File: src/rtl/mem_arbiter_if.sv
// Bus bundle for the two-port memory arbiter: fetch port, data port and memory side.
interface mem_arbiter_if;
  logic        if_req;
  logic [31:0] if_addr;
  logic        if_ack;
  logic [31:0] if_rdata;
  logic        if_err;

  logic        d_req;
  logic        d_we;
  logic [31:0] d_addr;
  logic [31:0] d_wdata;
  logic        d_ack;
  logic [31:0] d_rdata;
  logic        d_err;

  logic [31:0] mem_addr;
  logic [31:0] mem_wdata;
  logic        mem_wenable;
  logic        mem_renable;
  logic [31:0] mem_rdata;

  modport slave (
    input  if_req, if_addr, d_req, d_we, d_addr, d_wdata, mem_rdata,
    output if_ack, if_rdata, if_err, d_ack, d_rdata, d_err,
           mem_addr, mem_wdata, mem_wenable, mem_renable
  );

  modport master (
    output if_req, if_addr, d_req, d_we, d_addr, d_wdata, mem_rdata,
    input  if_ack, if_rdata, if_err, d_ack, d_rdata, d_err,
           mem_addr, mem_wdata, mem_wenable, mem_renable
  );
endinterface

File: src/rtl/mem_arbiter.sv
// Round-robin arbiter sharing one single-cycle memory between a fetch port and a data port.
// IDLE -> ACCESS -> DONE for legal accesses, IDLE -> DONE for misaligned/out-of-range ones.
module mem_arbiter #(
  parameter int unsigned MEM_BYTES = 64
) (
  input logic          clk,
  input logic          rst,
  mem_arbiter_if.slave bus
);
  typedef enum logic [1:0] {IDLE = 2'd0, ACCESS = 2'd1, DONE = 2'd2} state_e;

  localparam logic [31:0] ADDR_MAX = 32'(MEM_BYTES - 4);

  state_e      state_q;
  logic        last_q;   // 1 = data port granted last
  logic        id_q;     // 1 = data port owns the current access
  logic        we_q;
  logic        err_q;
  logic [31:0] addr_q;
  logic [31:0] wdata_q;

  logic        any_req, pick_d, req_we, req_err;
  logic [31:0] req_addr;

  always_comb begin
    any_req  = bus.if_req | bus.d_req;
    pick_d   = (bus.if_req & bus.d_req) ? ~last_q : bus.d_req;
    req_addr = pick_d ? bus.d_addr : bus.if_addr;
    req_we   = pick_d & bus.d_we;
    req_err  = (req_addr[1:0] != 2'b00) || (req_addr > ADDR_MAX);
  end

  always_ff @(posedge clk) begin
    if (rst) begin
      state_q <= IDLE;
      last_q  <= 1'b1;
      id_q    <= 1'b0;
      we_q    <= 1'b0;
      err_q   <= 1'b0;
      addr_q  <= '0;
      wdata_q <= '0;
    end else begin
      case (state_q)
        IDLE: begin
          if (any_req) begin
            id_q    <= pick_d;
            last_q  <= pick_d;
            addr_q  <= req_addr;
            we_q    <= req_we;
            wdata_q <= pick_d ? bus.d_wdata : '0;
            err_q   <= req_err;
            state_q <= req_err ? DONE : ACCESS;
          end
        end
        ACCESS:  state_q <= DONE;
        DONE:    state_q <= IDLE;
        default: state_q <= IDLE;
      endcase
    end
  end

  logic acc, done;
  assign acc  = (state_q == ACCESS);
  // A reset landing in DONE suppresses the ack rather than letting it leak out.
  assign done = (state_q == DONE) && !rst;

  assign bus.mem_addr    = acc ? addr_q : '0;
  assign bus.mem_renable = acc && !we_q;
  assign bus.mem_wenable = acc && we_q;
  assign bus.mem_wdata   = (acc && we_q) ? wdata_q : '0;

  // Memory read data arrives one cycle after the strobe, i.e. in DONE.
  assign bus.if_ack   = done && !id_q;
  assign bus.if_err   = done && !id_q && err_q;
  assign bus.if_rdata = (done && !id_q && !err_q) ? bus.mem_rdata : '0;

  assign bus.d_ack    = done && id_q;
  assign bus.d_err    = done && id_q && err_q;
  assign bus.d_rdata  = (done && id_q && !err_q && !we_q) ? bus.mem_rdata : '0;
endmodule

File: src/flat_wrapper.sv
// flat-port wrapper written by rule: the top's interface ports become plain ports
module mem_arbiter_flat 
#(
  parameter int unsigned MEM_BYTES = 64
)
  (clk, rst, bus_if_req, bus_if_addr, bus_d_req, bus_d_we, bus_d_addr, bus_d_wdata, bus_mem_rdata, bus_if_ack, bus_if_rdata, bus_if_err, bus_d_ack, bus_d_rdata, bus_d_err, bus_mem_addr, bus_mem_wdata, bus_mem_wenable, bus_mem_renable);
  mem_arbiter_if bus_i ();
  input logic clk;
  input logic rst;
  input wire logic [$bits(bus_i.if_req)-1:0] bus_if_req;
  input wire logic [$bits(bus_i.if_addr)-1:0] bus_if_addr;
  input wire logic [$bits(bus_i.d_req)-1:0] bus_d_req;
  input wire logic [$bits(bus_i.d_we)-1:0] bus_d_we;
  input wire logic [$bits(bus_i.d_addr)-1:0] bus_d_addr;
  input wire logic [$bits(bus_i.d_wdata)-1:0] bus_d_wdata;
  input wire logic [$bits(bus_i.mem_rdata)-1:0] bus_mem_rdata;
  output wire logic [$bits(bus_i.if_ack)-1:0] bus_if_ack;
  output wire logic [$bits(bus_i.if_rdata)-1:0] bus_if_rdata;
  output wire logic [$bits(bus_i.if_err)-1:0] bus_if_err;
  output wire logic [$bits(bus_i.d_ack)-1:0] bus_d_ack;
  output wire logic [$bits(bus_i.d_rdata)-1:0] bus_d_rdata;
  output wire logic [$bits(bus_i.d_err)-1:0] bus_d_err;
  output wire logic [$bits(bus_i.mem_addr)-1:0] bus_mem_addr;
  output wire logic [$bits(bus_i.mem_wdata)-1:0] bus_mem_wdata;
  output wire logic [$bits(bus_i.mem_wenable)-1:0] bus_mem_wenable;
  output wire logic [$bits(bus_i.mem_renable)-1:0] bus_mem_renable;
  assign bus_i.if_req = bus_if_req;
  assign bus_i.if_addr = bus_if_addr;
  assign bus_i.d_req = bus_d_req;
  assign bus_i.d_we = bus_d_we;
  assign bus_i.d_addr = bus_d_addr;
  assign bus_i.d_wdata = bus_d_wdata;
  assign bus_i.mem_rdata = bus_mem_rdata;
  assign bus_if_ack = bus_i.if_ack;
  assign bus_if_rdata = bus_i.if_rdata;
  assign bus_if_err = bus_i.if_err;
  assign bus_d_ack = bus_i.d_ack;
  assign bus_d_rdata = bus_i.d_rdata;
  assign bus_d_err = bus_i.d_err;
  assign bus_mem_addr = bus_i.mem_addr;
  assign bus_mem_wdata = bus_i.mem_wdata;
  assign bus_mem_wenable = bus_i.mem_wenable;
  assign bus_mem_renable = bus_i.mem_renable;
  mem_arbiter #(.MEM_BYTES(MEM_BYTES)) u_core (.clk(clk), .rst(rst), .bus(bus_i));
endmodule
File: config.mk
export PLATFORM = asap7
export DESIGN_NAME = mem_arbiter_flat
export DESIGN_NICKNAME = d
export VERILOG_FILES = /design/src/rtl/mem_arbiter_if.sv /design/src/rtl/mem_arbiter.sv /design/src/flat_wrapper.sv
export SDC_FILE = /design/constraint.sdc
export NUM_CORES = 1
export LEC_CHECK = 0
export BUFFER_PORTS_ARGS = -buffer_cell BUFx2_ASAP7_75t_R
export CAP_MARGIN = 5
export CORE_ASPECT_RATIO = 1.4
export CORE_MARGIN = 1.2
export CORE_UTILIZATION = 48
export CORNER = WC
export CTS_CLUSTER_SIZE = 20
export DETAILED_ROUTE_END_ITERATION = 6
export PLACE_DENSITY = 0.83
export REMOVE_ABC_BUFFERS = 1
export SLEW_MARGIN = 40
export SYNTH_ARGS = -nofsm -noshare
export SYNTH_HDL_FRONTEND = slang
export SYNTH_SLANG_ARGS = --single-unit
File: constraint.sdc
# times in ps, capacitances in fF
create_clock -name clk -period 430 [get_ports clk]
set_input_delay 21.5 -clock clk [delete_from_list [all_inputs] [get_ports clk]]
set_output_delay 21.5 -clock clk [all_outputs]
set_load 1 [all_outputs]
==> results of run 1 <==
## through the flow
stage / utilization, % / total power [mW] / TNS [ps] / worst slack (ps) / hold slack (ps)
2_1_floorplan: - / 0.231 / -10714 / -192 / 18.0
3_3_place_gp: 61.6 / 0.259 / 0 / 39.2 / 56.2
3_5_place_dp: 61.6 / 0.261 / 0 / 33.6 / 56.3
4_1_cts: 66.3 / 0.380 / -1945 / -31.9 / 0.509
5_1_grt: 66.7 / 0.391 / -3486 / -45.3 / 0.141
6_report: 66.7 / 0.381 / -1862 / -30.9 / 2.52
## sequential cells by signal (all words and copies together), names as in the netlist
signal and count:
u_core.we_q 1, u_core.wdata_q 32, u_core.err_q 1, u_core.addr_q 32, u_core.last_q 1, u_core.state_q 2
u_core.id_q 1
## how the worst max path moves through the flow
stage / from / endpoint
detailed placement: u_core.state_q[0]$_SDFFE_PP0P_ / u_core.wdata_q[1]$_SDFFE_PP0P_
finish: u_core.state_q[0]$_SDFFE_PP0P_ / bus_d_rdata[20]
global route: u_core.state_q[0]$_SDFFE_PP0P_ / bus_d_rdata[6]
global placement: u_core.last_q$_SDFFE_PP1P_ / u_core.state_q[0]$_SDFFE_PP0P_
floorplan: u_core.state_q[0]$_SDFFE_PP0P_ / bus_mem_wdata[0]
CTS: u_core.state_q[0]$_SDFFE_PP0P_ / bus_d_rdata[19]
## power by group
group,switching [mW],internal (mW)
sequential,0.00852,0.165
combinational,0.0383,0.0484
clock,0.0586,0.0602
total,0.105,0.274
## cells in the final DEF, fill, tap and decap left out, drive strengths merged
| cell | instances |
|---|---|
| OR3 | 6 |
| AND2 | 100 |
| AND5 | 2 |
| OA21 | 1 |
| AOI22 | 1 |
| OR2 | 3 |
| AO21 | 39 |
| AO22 | 33 |
| CKINVDC | 1 |
| INV | 48 |
| AOI221 | 1 |
| AND4 | 2 |
| OR4 | 12 |
| NAND3 | 1 |
| BUF | 340 |
| NAND2 | 34 |
| DFFHQN | 70 |
| AND3 | 35 |
| NOR2 | 71 |
| AOI211 | 3 |
| OA211 | 34 |
## worst min-delay path, cell delays in order
cell and delay (ps):
BUFx2 20, BUFx2 31, BUFx2 29, AOI221x1 16
## what timing repair did
item | in CTS | in global routing
pin swaps | 1 | 1
resized for setup | 42 | 3
cloned | 3 | 0
hold buffers | 35 | 4
setup endpoints to repair | 72 | 127
setup buffers | 3 | 1
endpoints found under the hold margin | 35 | 4
## layer usage
metal  track usage, %  vias to the layer above
M5               4.93                        0
M3               22.4                      443
M7                  0                        -
M4               4.84                      184
M6                  0                        0
M2               21.0                     3024
M1                  -                     2375
## kinds of logic after synthesis
kind of cell / count (synthesis) / share of synthesized area, %
compound gates: 112 / 19.0
buf+inv: 120 / 13.5
flops: 70 / 30.6
simple gates: 266 / 36.9
## layout make-up
class	count	area, sq um
timing repair buffer	329	25.7
sequential	70	20.4
clock inverter	5	0.642
inverter	44	2.00
multi-input combinational	378	37.5
clock buffer	11	1.56
fill	714	45.3
tap	102	2.97
==> results.md, run 1 <==
- Hold path cells: 4
- Avg Vias per Cell: 6.42
- Critical path data required time: 409 ps
- Finished Layout Cells: 939
- Cts bufs inserted: 9
- Clk buf depth: 2
- RSZ-0062 raised after global routing: true
- Share of post-route cells with drive strength above 1: 58.9%
- Final nets: 965
- Sequential area share after synthesis: 30.6%
- Final worst setup slack: -30.9 ps
- M4 WL post-DR: 222 um
- Hold Path Class: in -> reg
- Wire length per cell: 2.02 um
- Worst Hold Launch: rst
- Critical path buffer and inverter count: 3
- Synth warn: 1
- Max incr delay on CP: 100 ps
- Largest net degree at the start of global routing: 40
- Slowest-stage cell, CP: DFFHQNx1
- R2R depth: 5
- Synth Instances: 568
- Async S/R FF share, synth: 0%
- Core Area: 136 sq um
- Failing checks: negative setup slack
- H-tree depth: 3
- Hpwl dp: 1.46 mm
- Initial Util: 49.1%
- R2R Setup Slk: 21 ps
- Placed Instances: 877
- DRT iter0 DRCs: 143
- P_leak: 1360 nW
- Final setup viols: 98
- Levels on crit path: 7
- Clock skew: 5.62 ps
- Rel. slew slack: 52.4%
- Final Instance Area: 90.8 sq um
- Critical-path maximum fanout: 16
- WHS Endpoint: u_core.err_q$_SDFFE_PP0P_
- Most frequent cells after synthesis: 88 x AND2x2, 70 x DFFHQNx1, 70 x NOR2x1
- Pins Over Slew Limit: 0
- Area share of the largest cell type after synthesis: 30.6%
- GRT Resource Usage Total: 10.9%
- Top-count cell post-synth: AND2x2
- Die W: 12.4 um
- MaxCap Viol Count: 0
- I/O Buffers: 266
- Worst-path clk slew: 36 ps
- Rows: 51
- CP Launch Type: flip-flop
- Layout area overhead: 36.0%
- CP Class: reg -> out
- Avg Inst Size Synth: 0.118 sq um
- Die area: 202 sq um
- Critical path's top delay family: simple AND/OR/NAND/NOR gates
- DRC viols: 0
- Die Y: 16.4 um
- Crit path capture type: output pin
- DR top layer: M5
- Synth Cell Area: 66.8 sq um
- Via count: 6,026
- Worst reg2reg path startpoint: u_core.state_q[1]$_SDFFE_PP0P_
- CTS tree: done
- First-pass GRT wire length: 2.86 mm
- Dominant synthesized flop cell: DFFHQNx1
- FF-to-FF End: u_core.wdata_q[8]$_SDFFE_PP0P_
- Final Critical Period: 461 ps
- M2 wire length: 586 um
- M3 wire len: 929 um
- Synth Register Bits: 70
- CTS Sinks: 70
- # IOs: 267
- Outcome: finished, violations left
- FMAX: 2170 MHz
- Critical-path cell list: INVx4 -> OR3x2 -> NOR2x2 -> AND3x4 -> BUFx12f -> AND2x2 -> BUFx2
- Post-DP Area: 83.9 sq um
- ANT cells: 0
- Leading area contributor after synthesis: DFFHQNx1
- Total grt overflow: 0
- First-pass iteration count of the detailed router: 4
- Pwr per Cell Area: 4190 mW/mm^2
- Count of cell types in the netlist: 31
- Number of routed nets with antenna violations: 0
- Period utilization: 107%
- Number of global-route vias before repair: 5,917
- Total wire length: 1.89 mm
- Worst Tran Pin Value: 152 ps
- Root buffer cell: BUFx4
- Placer Congestion: 0.642
- Maximum vdd drop: 2130 uV
- Final Hold Fails: 0
- Dominant cells by area after synthesis: DFFHQNx1 31%, AND2x2 12%, NOR2x1 9.2%
- Clock Latency Late Sink: 91 ps
- Worst endpoint data arrival time: 439 ps
Power figures use the tool's default switching activity.
==> inputs of run 2 (changes only) <==
--- a/config.mk
+++ b/config.mk
@@ -5,11 +5,12 @@
 export SDC_FILE = /design/constraint.sdc
 export NUM_CORES = 1
 export LEC_CHECK = 0
+export ABC_AREA = 1
 export BUFFER_PORTS_ARGS = -buffer_cell BUFx2_ASAP7_75t_R
 export CAP_MARGIN = 5
 export CORE_ASPECT_RATIO = 1.4
 export CORE_MARGIN = 1.2
-export CORE_UTILIZATION = 48
+export CORE_UTILIZATION = 49
 export CORNER = WC
 export CTS_CLUSTER_SIZE = 20
 export DETAILED_ROUTE_END_ITERATION = 6
==> run 2 against run 1 <==
Against the previous run: the run still ends with negative setup slack unresolved; sequential power fell by 2%; cell area rose by 17%; total power rose by 11%; sequential cell count did not move; critical path depth did not move; sequential share of layout area fell by 3.3 points; clock skew rose by 0.85 ps; highest routed layer unchanged.
==> results.md, run 2 <==
- Critical path buffer and inverter count: 4
- ANT cells: 0
- Sequential area share after synthesis: 27.7%
- MaxCap Viol Count: 0
- Synth Instances: 672
- Maximum vdd drop: 2370 uV
- Root buffer cell: BUFx4
- Total grt overflow: 0
- Final Hold Fails: 0
- Via count: 7,034
- Die Y: 16.9 um
- Filler instances: 708
- Top-count cell post-synth: INVx1
- Worst Hold Launch: bus_d_wdata[6]
- Worst endpoint data arrival time: 449 ps
- Biggest regs: u_core.addr_q: 32 flops, u_core.wdata_q: 32 flops, u_core.state_q: 2 flops
- Cts bufs inserted: 9
- Count of cell types in the netlist: 27
- Most frequent cells after synthesis: 137 x INVx1, 90 x NOR2x1, 71 x AND3x1
- Critical path's top delay family: simple AND/OR/NAND/NOR gates
- Pwr per Cell Area: 3990 mW/mm^2
- Critical-path cell list: INVx5 -> AND4x1 -> INVx1 -> OR3x2 -> BUFx6f -> NOR2x1 -> BUFx3
- Async S/R FF share, synth: 0%
- Worst Tran Pin Value: 155 ps
- Clock Latency Late Sink: 93 ps
- DRT iter0 DRCs: 91
- Flop pwr share: 40.0%
- Core Area: 148 sq um
- Critical-path maximum fanout: 8
- GRT Resource Usage Total: 11.6%
- Hold_ws: 4.82 ps
- Synth Cell Area: 73.8 sq um
- Largest net degree at the start of global routing: 38
- Synth warn: 1
- Most frequent cells in the layout: 344 x BUFx2, 133 x INVx1, 75 x NOR2x1
- Worst-path clk slew: 40 ps
- Initial Util: 50.0%
- First-pass GRT wire length: 3.26 mm
- P_leak: 1510 nW
- I/O Buffers: 266
- Number of routed nets with antenna violations: 0
- Critical path data required time: 409 ps
- H-tree depth: 3
- Most common cell after layout, fill and taps aside: BUFx2
- Net Sw Frac: 31.5%
- Die W: 12.8 um
- CP Class: reg -> out
- Worst reg2reg path startpoint: u_core.state_q[1]$_SDFFE_PP0P_
- Area share of the largest cell type after synthesis: 27.7%
- First-pass iteration count of the detailed router: 2
- Cell Int Power: 0.289 mW
- Crit path capture type: output pin
- Outcome: finished, violations left
- Clock power frac: 29.6%
- # IOs: 267
- Final nets: 1,160
- FMAX: 2120 MHz
- Hold Path Class: in -> reg
- Avg Vias per Cell: 6.18
- Combinational cell fraction of total power: 30.4%
- Dominant cells by area after synthesis: DFFHQNx1 28%, NOR2x1 11%, NOR2x2 8.9%
- CTS tree: done
- Final worst setup slack: -40.9 ps
- Wire length per cell: 1.90 um
- R2R depth: 6
- Layout area overhead: 44.3%
- Final Instance Area: 106 sq um
- R2R Setup Slk: 17 ps
- CTS Sinks: 70
- NetSw: 0.134 mW
- Pins Over Slew Limit: 0
- Share of post-route cells with drive strength above 1: 54.7%
- Final setup viols: 55
- Dominant synthesized flop cell: DFFHQNx1
- CP Launch Type: flip-flop
- Synth Register Bits: 70
- RSZ-0062 raised after global routing: true
- Critical path startpoint: u_core.state_q[1]$_SDFFE_PP0P_
- Period utilization: 110%
- Rel. slew slack: 51.5%
- Failing checks: negative setup slack
- Avg Inst Size Synth: 0.110 sq um
- Rows: 53
- Placer Congestion: 0.530
- Post-DP Area: 93.4 sq um
- Slowest-stage cell, CP: DFFHQNx2
- DRC viols: 0
- Number of global-route vias before repair: 6,849
- Die area: 216 sq um
- Clock skew: 6.47 ps
- Total wire length: 2.16 mm
- Clk buf depth: 2
- Max incr delay on CP: 111 ps
- FF-to-FF End: u_core.wdata_q[30]$_SDFFE_PP0P_
- Final Critical Period: 471 ps
- Leading area contributor after synthesis: DFFHQNx1
- Hold path cells: 4
- Hpwl dp: 1.48 mm
- WHS Endpoint: u_core.wdata_q[6]$_SDFFE_PP0P_
run 2: cell types whose count changed after synthesis, moves of 20 or more:
cell,change
INVx1,+95
NOR2x1,+20
AND2x2,-51
NOR2x2,+44
OA211x2,-30
AOI21x1,+46
NAND2x1,-20
OA21x2,+23
AND3x1,+37
run 2: final cells by class:
type / instances / area (sq um) / share of cell area [%]
timing repair buffer: 400 / 31.2 / 29.3
clock buffer: 12 / 1.68 / 1.58
tap: 106 / 3.09 / 2.90
clock inverter: 4 / 0.408 / 0.384
timing repair inverter: 2 / 0.204 / 0.192
sequential: 70 / 20.4 / 19.2
inverter: 140 / 6.34 / 5.96
multi-input combinational: 404 / 43.1 / 40.5
run 2: how the worst max path moves through the flow:
stage | to | slack (ps) | cells past startpoint
after floorplan | u_core.state_q[0]$_SDFFE_PP0P_ | -493 | 5
after global placement | u_core.err_q$_SDFFE_PP0P_ | 16 | 10
after detailed placement | u_core.err_q$_SDFFE_PP0P_ | 9 | 10
after CTS | bus_d_rdata[9] | -43 | 7
after global routing | bus_d_rdata[26] | -56 | 7
final | bus_d_rdata[10] | -41 | 7
run 2: power by group through the flow:
stage	Sequential [mW]	Combinational [mW]	Clock, mW
finish	0.170	0.129	0.126
floorplan	0.176	0.0784	0
detailed placement	0.176	0.109	0
CTS	0.170	0.126	0.125
global placement	0.176	0.108	0
global route	0.170	0.136	0.130
run 2: stage by stage:
stage	TNS (ps)	std cells	util, %	total power [mW]	setup slack [ps]
floorplan	-43554	614	-	0.255	-493
global placement	0	1009	63.3	0.284	16.1
detailed placement	0	1009	63.3	0.285	8.51
CTS	-1572	1128	70.7	0.421	-43.0
global route	-2407	1138	72.1	0.436	-55.6
finish	-1411	1138	72.1	0.424	-40.9
run 2: what timing repair did:
item,4_1_cts,5_1_grt
cloned,5,5
hold buffers,95,2
endpoints found under the setup margin,106,132
resized for setup,64,34
hold endpoints to repair,66,2
setup buffers,3,4
pin swaps,2,3
run 2: logic make-up (layout without fill, tap and decap cells):
group / after synthesis / in the layout / share of synthesized area, %
AO/OA/AOI/OAI: 131 / 131 / 20.0
buffers and inverters: 198 / 558 / 15.3
flip-flops: 70 / 70 / 27.7
AND/OR/NAND/NOR: 273 / 273 / 37.1
run 2: worst register-to-register path, delay by kind of cell (launching register included):
family                 cells  stage delay [ps]
buffers and inverters      2              126
DFF                        1              111
AOI/OAI and AO/OA          2              107
and+or+nand+nor            2               49
run 2: per-layer routing:
layer  track usage, %  part of all wire (%)  routed length [um]  vias to the layer above
M7                  0                     0                   0                        -
M6                  0                     0                   0                        0
M5               5.47                   8.3                 179                        0
M4               3.70                    11                 246                      182
M3               23.6                    49                1070                      570
M2               23.5                    31                 669                     3504
M1                  -                     -                   -                     2778
